[src/rtl/tow_field_pkg.sv]
// Shared definitions for the tug-of-war playfield and its input delegator.
// Command codes are common to both blocks; the state enum belongs to the field.
package tow_pkg;

    localparam int CMD_W = 3;

    localparam logic [CMD_W-1:0] CMD_R    = 3'b001;
    localparam logic [CMD_W-1:0] CMD_L    = 3'b111;
    localparam logic [CMD_W-1:0] CMD_C1   = 3'b000;
    localparam logic [CMD_W-1:0] CMD_C2   = 3'b110;
    localparam logic [CMD_W-1:0] CMD_HOLD = 3'b100;

    typedef enum logic [1:0] {
        PLAY    = 2'd0,
        WON     = 2'd1,
        RESTART = 2'd2
    } field_state_t;

endpackage

[src/rtl/tow_field_if.sv]
// Bundle between the delegator and the playfield: move command in, bar/score/flags out.
// master = the field that drives the bar; slave = the delegator/observer side.
interface tow_field_if
    import tow_pkg::*;
#(
    parameter int WIDTH   = 9,
    parameter int SCORE_W = 3
);
    logic [CMD_W-1:0]   cmd;
    logic [WIDTH-1:0]   leds;
    logic               deviate1;
    logic               deviate2;
    logic               win1;
    logic               win2;
    logic [SCORE_W-1:0] score1;
    logic [SCORE_W-1:0] score2;
    logic               round_reset;

    modport master (
        input  cmd,
        output leds, deviate1, deviate2, win1, win2, score1, score2, round_reset
    );

    modport slave (
        output cmd,
        input  leds, deviate1, deviate2, win1, win2, score1, score2, round_reset
    );
endinterface

[src/rtl/tow_field.sv]
// Tug-of-war playfield: moves a one-hot light per command, detects wins, keeps saturating scores.
// Latency 1 from cmd to leds/flags; no backpressure, cmd is consumed every cycle.
module tow_field
    import tow_pkg::*;
#(
    parameter int WIDTH        = 9,
    parameter int SCORE_W      = 3,
    parameter int PAUSE_CYCLES = 4
) (
    input  logic       clk,
    input  logic       reset,
    tow_field_if.master bus
);
    localparam int POS_W  = $clog2(WIDTH);
    localparam int CENTER = WIDTH / 2;
    localparam int CNT_W  = (PAUSE_CYCLES > 1) ? $clog2(PAUSE_CYCLES) : 1;

    localparam logic [POS_W-1:0]   POS_CENTER = POS_W'(CENTER);
    localparam logic [POS_W-1:0]   POS_DEV1   = POS_W'(CENTER - 1);
    localparam logic [POS_W-1:0]   POS_DEV2   = POS_W'(CENTER + 1);
    localparam logic [POS_W-1:0]   POS_MAX    = POS_W'(WIDTH - 1);
    localparam logic [SCORE_W-1:0] SCORE_MAX  = '1;
    localparam logic [CNT_W-1:0]   CNT_LAST   = CNT_W'(PAUSE_CYCLES - 1);
    localparam logic [WIDTH-1:0]   LED_ONE    = WIDTH'(1);

    field_state_t       r_state;
    logic [POS_W-1:0]   r_pos;
    logic [CNT_W-1:0]   r_cnt;
    logic [SCORE_W-1:0] r_score1;
    logic [SCORE_W-1:0] r_score2;
    logic               r_win1;
    logic               r_win2;
    logic               r_round_reset;

    logic [WIDTH-1:0]   w_leds;
    logic               w_in_play;

    always_ff @(posedge clk) begin
        if (reset) begin
            r_state       <= PLAY;
            r_pos         <= POS_CENTER;
            r_cnt         <= '0;
            r_score1      <= '0;
            r_score2      <= '0;
            r_win1        <= 1'b0;
            r_win2        <= 1'b0;
            r_round_reset <= 1'b0;
        end else begin
            r_round_reset <= 1'b0;
            case (r_state)
                PLAY: begin
                    case (bus.cmd)
                        CMD_R: begin
                            if (r_pos == '0) begin
                                r_win1  <= 1'b1;
                                r_cnt   <= '0;
                                r_state <= WON;
                                if (r_score1 != SCORE_MAX)
                                    r_score1 <= r_score1 + 1'b1;
                            end else begin
                                r_pos <= r_pos - 1'b1;
                            end
                        end
                        CMD_L: begin
                            if (r_pos == POS_MAX) begin
                                r_win2  <= 1'b1;
                                r_cnt   <= '0;
                                r_state <= WON;
                                if (r_score2 != SCORE_MAX)
                                    r_score2 <= r_score2 + 1'b1;
                            end else begin
                                r_pos <= r_pos + 1'b1;
                            end
                        end
                        CMD_C1: if (r_pos < POS_CENTER) r_pos <= r_pos + 1'b1;
                        CMD_C2: if (r_pos > POS_CENTER) r_pos <= r_pos - 1'b1;
                        default: ;  // hold and the illegal codes
                    endcase
                end
                WON: begin
                    // round_reset is registered so it lines up with the RESTART cycle
                    if (r_cnt == CNT_LAST) begin
                        r_state       <= RESTART;
                        r_round_reset <= 1'b1;
                    end else begin
                        r_cnt <= r_cnt + 1'b1;
                    end
                end
                RESTART: begin
                    r_pos   <= POS_CENTER;
                    r_win1  <= 1'b0;
                    r_win2  <= 1'b0;
                    r_state <= PLAY;
                end
                default: r_state <= PLAY;
            endcase
        end
    end

    assign w_leds    = LED_ONE << r_pos;
    assign w_in_play = (r_state == PLAY);

    assign bus.leds        = w_leds;
    assign bus.deviate1    = w_in_play && (r_pos == POS_DEV1);
    assign bus.deviate2    = w_in_play && (r_pos == POS_DEV2);
    assign bus.win1        = r_win1;
    assign bus.win2        = r_win2;
    assign bus.score1      = r_score1;
    assign bus.score2      = r_score2;
    assign bus.round_reset = r_round_reset;

endmodule

[src/flat_wrapper.sv]
// flat-port wrapper written by rule: the top's interface ports become plain ports
module tow_field_flat import tow_pkg::*;
#(
    parameter int WIDTH        = 9,
    parameter int SCORE_W      = 3,
    parameter int PAUSE_CYCLES = 4
)
  (clk, reset, bus_cmd, bus_leds, bus_deviate1, bus_deviate2, bus_win1, bus_win2, bus_score1, bus_score2, bus_round_reset);
  tow_field_if #(.WIDTH(WIDTH), .SCORE_W(SCORE_W)) bus_i ();
  input  logic clk;
  input  logic reset;
  input wire logic [$bits(bus_i.cmd)-1:0] bus_cmd;
  output wire logic [$bits(bus_i.leds)-1:0] bus_leds;
  output wire logic [$bits(bus_i.deviate1)-1:0] bus_deviate1;
  output wire logic [$bits(bus_i.deviate2)-1:0] bus_deviate2;
  output wire logic [$bits(bus_i.win1)-1:0] bus_win1;
  output wire logic [$bits(bus_i.win2)-1:0] bus_win2;
  output wire logic [$bits(bus_i.score1)-1:0] bus_score1;
  output wire logic [$bits(bus_i.score2)-1:0] bus_score2;
  output wire logic [$bits(bus_i.round_reset)-1:0] bus_round_reset;
  assign bus_i.cmd = bus_cmd;
  assign bus_leds = bus_i.leds;
  assign bus_deviate1 = bus_i.deviate1;
  assign bus_deviate2 = bus_i.deviate2;
  assign bus_win1 = bus_i.win1;
  assign bus_win2 = bus_i.win2;
  assign bus_score1 = bus_i.score1;
  assign bus_score2 = bus_i.score2;
  assign bus_round_reset = bus_i.round_reset;
  tow_field #(.WIDTH(WIDTH), .SCORE_W(SCORE_W), .PAUSE_CYCLES(PAUSE_CYCLES)) u_core (.clk(clk), .reset(reset), .bus(bus_i));
endmodule
[config.mk]
export PLATFORM = ihp-sg13g2
export DESIGN_NAME = tow_field_flat
export DESIGN_NICKNAME = d
export VERILOG_FILES = /design/src/rtl/tow_field_pkg.sv /design/src/rtl/tow_field_if.sv /design/src/rtl/tow_field.sv /design/src/flat_wrapper.sv
export SDC_FILE = /design/constraint.sdc
export NUM_CORES = 1
export LEC_CHECK = 0
export CAP_MARGIN = 25
export CELL_PAD_IN_SITES_DETAIL_PLACEMENT = 0
export CELL_PAD_IN_SITES_GLOBAL_PLACEMENT = 1
export CORE_MARGIN = 17
export CORE_UTILIZATION = 45
export DETAILED_ROUTE_END_ITERATION = 10
export DONT_BUFFER_PORTS = 1
export PLACE_DENSITY_LB_ADDON = 0.1
export SLEW_MARGIN = 20
export SYNTH_ARGS = -nofsm -noshare
export SYNTH_HDL_FRONTEND = slang
export SYNTH_SLANG_ARGS = --single-unit
[constraint.sdc]
create_clock -name clk -period 1.4 [get_ports clk]
set_input_delay 0.21 -clock clk [delete_from_list [all_inputs] [get_ports clk]]
set_output_delay 0.21 -clock clk [all_outputs]
set_load 0.1 [all_outputs]
Word-level counts from Yosys, hierarchy flattened

Index checks and enable logic that the tools add are counted.

Register bits after elaboration: 17
Logic and storage cells: 80
Input port bits: 5
Output and inout port bits: 20

Add/sub/neg operators: 5
Bitwise operators: 1
Order comparisons: 2
Equal/unequal tests: 25
Reductions and logical operators: 15
Multiplexer cells: 23
Shifts and indexed selects: 1

Operator list:

| kind                                                                  | count |
|---|---|
| 3-bit inequality test (second input constant)                         | 9 |
| 4-bit two-way mux                                                     | 4 |
| 2-bit one-hot mux with 2 select lines                                 | 4 |
| 4-bit one-hot mux with 4 select lines                                 | 1 |
| 2-bit two-way mux                                                     | 6 |
| 4-bit AND reduction                                                   | 3 |
| 2-bit inequality test (second input constant)                         | 5 |
| 1-bit by 4-bit left shift with 9-bit output (first input constant)    | 1 |
| 4-bit one-hot mux with 2 select lines                                 | 1 |
| 3-bit by 1-bit adder with 3-bit output (second input constant)        | 2 |
| 3-bit == test (second input constant)                                 | 2 |
| 3-bit AND reduction                                                   | 2 |
| 6-bit AND reduction                                                   | 1 |
| 1-bit two-way mux                                                     | 5 |
| 5-bit inequality test (second input constant)                         | 1 |
| 5-bit AND reduction                                                   | 1 |
| 4-bit by 1-bit adder with 4-bit output (second input constant)        | 1 |
| 2-bit == test (second input constant)                                 | 2 |
| 4-bit by 2-bit == test with 1-bit output (second input constant)      | 1 |
| 4-bit by 3-bit == test with 1-bit output (second input constant)      | 1 |
| 4-bit == test (second input constant)                                 | 1 |
| 4-bit by 3-bit > comparator with 1-bit output (second input constant) | 1 |
| 4-bit logical NOT                                                     | 1 |
| 4-bit by 3-bit < comparator with 1-bit output (second input constant) | 1 |
| 12 further kinds                                                      | 15 |

Longest topological paths before layout

Gate-level depths: netlist (run 1).

Depth after elaboration: 4
Mapped depth: 6
Mapped depth without buffers: 5

Least setup slack after synthesis (run 1)

OpenSTA, ideal clock, no wires.

Kind: reg-to-output
Start: register u_core.r_pos[2]
End: output port bus_deviate1
Stages on the path, launching flop included: 4
Data required time: 1190 ps
Arrival time: 1679 ps
Buffers on the path: 1
Setup slack: -489 ps
Path through: dfrbpq_1 > or2_1 > buf_2 > nor4_1

Longest elaborated chain between the ends: 2

RTL lines:

| what                                     | RTL line           | RTL |
|---|---|---|
| start: declaration                       | tow_field.sv:27    | `logic [POS_W-1:0] r_pos;` |
| start signal: assignment                 | tow_field.sv:61    | `r_pos <= r_pos - 1'b1;` |
| start signal: assignment                 | tow_field.sv:72    | `r_pos <= r_pos + 1'b1;` |
| start signal: assignment                 | tow_field.sv:75    | `CMD_C1: if (r_pos < POS_CENTER) r_pos <= r_pos + 1'b1;` |
| 4-bit by 2-bit == test with 1-bit output | tow_field.sv:104   | `assign bus.deviate1 = w_in_play && (r_pos == POS_DEV1);` |
| 1-bit logical AND                        | tow_field.sv:104   |  |
| end: declaration                         | flat_wrapper.sv:14 | `output wire logic [$bits(bus_i.deviate1)-1:0] bus_deviate1;` |

No other way between the ends.

Final worst setup path (run 1)

Start: register u_core.r_pos[1]
End: output port bus_deviate2

Longest elaborated chain between the ends: 2

RTL lines:

| what                                     | RTL line           | RTL |
|---|---|---|
| 4-bit by 3-bit == test with 1-bit output | tow_field.sv:105   | `assign bus.deviate2 = w_in_play && (r_pos == POS_DEV2);` |
| 1-bit logical AND                        | tow_field.sv:105   |  |
| end: declaration                         | flat_wrapper.sv:15 | `output wire logic [$bits(bus_i.deviate2)-1:0] bus_deviate2;` |

No other way between the ends.

==> results.tsv, run 1 <==
metric	value	unit
initial DRC count	56	
CTS HTree Levels	2	
drt total wl	3630	um
CP peak stage delay	0.24	ns
CP Cell Sequence	buf_1, nand2b_1, nor4_2, buf_4	
share of cells above drive strength 1	0.139	
WP buf/inv	2	
Clk Latency, worst-skew pair	0.19	ns
Row Count	16	
Detail Route Antenna Nets	0	
P_leak	113	nW
worst setup path class	flip-flop to output port	
final slew viol count	0	
Max Cap Viol	0	
gpl congestion	0.442	
clock sink count	17	
# IOs	25	
Syn-to-layout area delta	14.5	%
vias in the first global route	1060	
crit path launch type	flip-flop	
CTS clk-pin slew, worst paths	0.06	ns
hold path depth	1	
largest net degree at the start of global routing	14	
Die Width	100	um
post-synthesis instance total	134	
vias	1004	
Core Region	0.00398	mm2
Mapped Area	0.00196	mm2
Post-CTS Setup Inserts	0	
CP max stage cell	dfrbpq_1	
# port buffers	0	
status	finished, final reports clean	
Congestion Overflow GR	0	
Max FO, Critical Path	6	
CTS tree	built	
first-pass GRT wire length	6070	um
cell area power density	504	mW/mm2
DIE AREA	0.0100	mm2
RSZ-0062 raised after global routing	false	
drt via density	5.80	
CP Depth	4	
Post-DP HPWL	2910	um
top-area cell type share of the netlist area	0.424	
worst slew pin tran	0.435	ns
Synth area leader	dfrbpq_1	
fin crit period	1.28	ns
CTS buffer count	5	
required time worst endpoint	1.19	ns
kind of end point of the critical path	output port	
GRT Util Overall	0.0555	
Crit path max-delay family	buffers and inverters	
drt wl/cell	21.0	um
drt pass-1 iters	4	
Ant. Diodes	0	
Post-Syn Area per Cell	14.7	um2
final setup fails	0	
clock skew	0.00309	ns
yosys warns	1	
fmax	781	MHz
initial antenna violation count	0	
initial core utilization	0.494	
Synth area leaders	dfrbpq_1 42%, nor2_1 7.8%, a21oi_1 7.4%	
fin crit share	0.915	
max-fanout violation count	0	
CTS Root Cell	buf_2	
chip height	100	um
post-synthesis register bit count	17	
reg2reg path depth	5	
slew margin rel.	0.826	
Max IR drop VDD	4.76	mV
post-layout net count	177	
Well-Tap Cells	0	
Worst EP arrival	1.07	ns
final hold viol count	0	
Post-route DRC	0	
Distinct cells, synth	30	
HP Class	input port to flip-flop	
leading register cell type out of synthesis	dfrbpq_1	
register area share after synthesis	0.424	
Setup TNS	0	ns
deepest clock path buffer count	2	
total power	1.13	mW
## per-layer routing
metal | routed length, um | vias up | share of wire | global-route usage
Metal3 | 1710 | 25 | 0.47 | 0.0919
Metal1 | - | 533 | - | -
Metal4 | 114 | 0 | 0.031 | 0.00149
Metal2 | 1820 | 446 | 0.50 | 0.134
Metal5 | 0 | - | 0 | 0
## layout by cell type (no fill, tap or decap), types with 4 or more instances in the layout
cell type | netlist | routed
nor2_1 | 21 | 21
dfrbpq_1 | 17 | 17
tiehi | 1 | 17
a21oi_1 | 16 | 16
buf_2 | 1 | 15
inv_1 | 7 | 10
buf_1 | 3 | 9
nand3_1 | 8 | 8
nor3_1 | 8 | 8
o21ai_1 | 8 | 8
nand2_1 | 7 | 7
nand2b_1 | 5 | 5
or2_1 | 4 | 4
## stage by stage
stage	instance area, um2	worst slack (ns)	instances	hold slack (ns)	utilization
floorplan	2100	0.0884	150	0.307	-
global placement	2180	0.239	165	0.270	0.547
detailed placement	2180	0.202	165	0.274	0.547
CTS	2240	0.0722	173	0.0689	0.563
global route	2250	0.00951	173	0.0483	0.566
finish	2250	0.120	173	0.0716	0.566
## state kept, by name, summed over array words and instances (netlist names)
name	cells
u_core.bus.round_reset	1
u_core.bus.score1	3
u_core.bus.score2	3
u_core.bus.win1	1
u_core.bus.win2	1
u_core.r_cnt	2
u_core.r_pos	4
u_core.r_state	2
## cells in the mapped netlist (2+ instances only)
library cell	n
nor2_1	21
or2_1	4
buf_1	3
nand3_1	8
inv_1	7
o21ai_1	8
nand2_1	7
a21oi_1	16
nor3_2	2
and2_1	3
nor4_1	2
nand3b_1	2
nor3_1	8
dfrbpq_1	17
nor2b_1	2
mux2_1	3
nand4_1	2
and4_1	2
or3_1	2
nand2b_1	5
## timing repair
action	4_1_cts	5_1_grt
resized for setup	0	2
hold buffers	0	0
endpoints found under the setup margin	0	2
## cells by family after synthesis
kind of cell	synth area share
compound gates	0.124
xor+xnor	0.00739
buf+inv	0.0702
flops	0.424
mux	0.0277
other cells	0.00369
simple gates	0.343
## area by class of cell
cell class	instances	area [um2]
inverters	7	38.1
tie cells	17	123
clock inverters	3	16.3
clock buffers	5	45.4
flip-flops and latches	17	833
multi-input cells	103	1010
fillers	243	1730
repair buffers	21	185
## worst reg2reg max path, delay by kind of cell (launching register included)
family          cells  stage delay, ns
simple gates        3            0.49
compound gates      1            0.19
flops               1            0.25
mux                 1            0.18
## worst paths after layout
| check | startpoint | to | slack (ns) |
|---|---|---|---|
| max | u_core.r_pos[1]$_SDFFE_PP0P_ | bus_deviate2 | 0.12 |
| min | reset | u_core.r_cnt[1]$_SDFFE_PP0P_ | 0.07 |
| min reg2reg | u_core.bus.score2[2]$_SDFFE_PP0P_ | u_core.bus.score2[2]$_SDFFE_PP0P_ | 0.32 |
| max reg2reg | u_core.r_pos[3]$_SDFFE_PP0P_ | u_core.r_pos[3]$_SDFFE_PP0P_ | 0.18 |
## power breakdown
part	switching, mW	internal [mW]
registers	0.0186	0.672
logic	0.189	0.0677
clock network	0.110	0.0773
total	0.317	0.817
(Power assumes the default switching activity.)
==> run 2, diff against run 1 <==
--- a/config.mk
+++ b/config.mk
@@ -9,10 +9,10 @@
 export CELL_PAD_IN_SITES_DETAIL_PLACEMENT = 0
 export CELL_PAD_IN_SITES_GLOBAL_PLACEMENT = 1
 export CORE_MARGIN = 17
-export CORE_UTILIZATION = 45
+export CORE_UTILIZATION = 30
 export DETAILED_ROUTE_END_ITERATION = 10
 export DONT_BUFFER_PORTS = 1
-export PLACE_DENSITY_LB_ADDON = 0.1
+export PLACE_DENSITY_LB_ADDON = 0.05
 export SLEW_MARGIN = 20
 export SYNTH_ARGS = -nofsm -noshare
 export SYNTH_HDL_FRONTEND = slang
==> run 2 against run 1 <==
Effect of this change:
- register-to-register slack lost 0.02 ns
- clock skew grew 0.00079 ns
- non-clock buffer count grew 1
- highest routed layer unchanged
- die area grew 32%
- largest cell class unchanged
- final cell count grew 0.58%
- combinational power grew 2%
- wire length grew 6.5%
- sequential cell count is the same
==> results.tsv, run 2 (synthesis results as in run 1) <==
metric	value	unit
status	finished, final reports clean	
CTS HTree Levels	2	
number of flip-flops in the largest register	4	
initial core utilization	0.322	
Post-CTS Resized	0	
Setup TNS	0	ns
initial antenna violation count	0	
commonest non-fill, non-tap cell in the layout	nor2_1	
Metal2 Wirelength	2100	um
Max FO, Critical Path	8	
drt wl/cell	22.3	um
vias in the first global route	954	
HP Class	input port to flip-flop	
share of cells above drive strength 1	0.144	
Max IR drop VDD	2.71	mV
Row Count	20	
Worst EP arrival	1.07	ns
gpl congestion	0.448	
slew margin rel.	0.813	
Detail Route Antenna Nets	0	
Post-DP HPWL	3080	um
cell area power density	532	mW/mm2
placed inst area	0.00219	mm2
final hold viol count	0	
Biggest register	u_core.r_pos	
routed wl Metal3	1720	um
CTS Root Cell	buf_4	
first-pass GRT wire length	6000	um
DR WL Metal4	56	um
max-fanout violation count	0	
final setup fails	0	
CTS buffer count	5	
DIE AREA	0.0132	mm2
largest net degree at the start of global routing	14	
crit path launch type	flip-flop	
initial DRC count	51	
Core Region	0.00610	mm2
kind of end point of the critical path	output port	
Max Cap Viol	0	
Hold Buf Count CTS	0	
chip height	115	um
total power	1.21	mW
Post-CTS Setup Inserts	0	
worst slew pin tran	0.470	ns
Post-route DRC	0	
required time worst endpoint	1.19	ns
# IOs	25	
Reg area	833	um2
P_leak	243	nW
area of the multi-input gates	0.00101	mm2
Syn-to-layout area delta	15.8	%
fmax	779	MHz
drt pass-1 iters	4	
CTS tree	built	
post-layout net count	178	
Ant. Diodes	0	
deepest clock path buffer count	2	
fillers	417	
final slew viol count	0	
post-route cell area	0.00228	mm2
fin crit share	0.917	
CTS clk-pin slew, worst paths	0.04	ns
Die Width	115	um
# port buffers	0	
vias	963	
RSZ-0062 raised after global routing	false	
clock skew	0.00388	ns
fin crit period	1.28	ns
clock sink count	17	
Well-Tap Cells	0	
drt via density	5.53	
Clk Latency, worst-skew pair	0.19	ns
drt total wl	3870	um
GRT Util Overall	0.0430	
worst setup path class	flip-flop to output port	
commonest cells after routing, fill and taps aside	21 x nor2_1, 17 x dfrbpq_1, 17 x tiehi	
Congestion Overflow GR	0	
## run 2: final timing paths
check                                             startpoint                                end  slack (ns)  cells past startpoint
worst max-delay path            u_core.r_pos[2]$_SDFFE_PP1P_                       bus_deviate1        0.12                      3
worst min-delay path                                   reset  u_core.bus.score2[1]$_SDFFE_PP0P_        0.08                      1
worst max register to register  u_core.r_pos[2]$_SDFFE_PP1P_       u_core.r_pos[3]$_SDFFE_PP0P_        0.16                      5
worst min register to register  u_core.bus.win1$_SDFFE_PP0P_       u_core.bus.win1$_SDFFE_PP0P_        0.28                      2
## run 2: through the flow
step	util	cells	worst slack (ns)	hold WS [ns]
2_1_floorplan	-	150	0.0884	0.307
3_3_place_gp	0.359	166	0.184	0.274
3_5_place_dp	0.359	166	0.167	0.278
4_1_cts	0.373	174	0.0814	0.0765
5_1_grt	0.373	174	0.0197	0.0659
6_report	0.373	174	0.116	0.0751
## run 2: critical path, stage by stage, from the launching register on
cell      delay [ns]
dfrbpq_1        0.24
or2_1           0.22
nor4_2          0.16
buf_2           0.26
## run 2: metal layers
metal,up-vias,part of all wire,global-route usage
Metal5,-,0,0
Metal4,0,0.014,0
Metal3,8,0.44,0.0709
Metal2,418,0.54,0.105
Metal1,537,-,-
## run 2: final cells by class
cell class	count	share of cell area
clock buffers	5	0.0319
multi-input cells	103	0.443
inverters	7	0.0167
flip-flops and latches	17	0.366
repair buffers	22	0.0805
clock inverters	3	0.00718
tie cells	17	0.0542
## run 2: power breakdown
part / internal [mW] / total, mW / switching [mW]
clock: 0.138 / 0.262 / 0.124
combinational: 0.0663 / 0.260 / 0.194
sequential: 0.675 / 0.689 / 0.0142
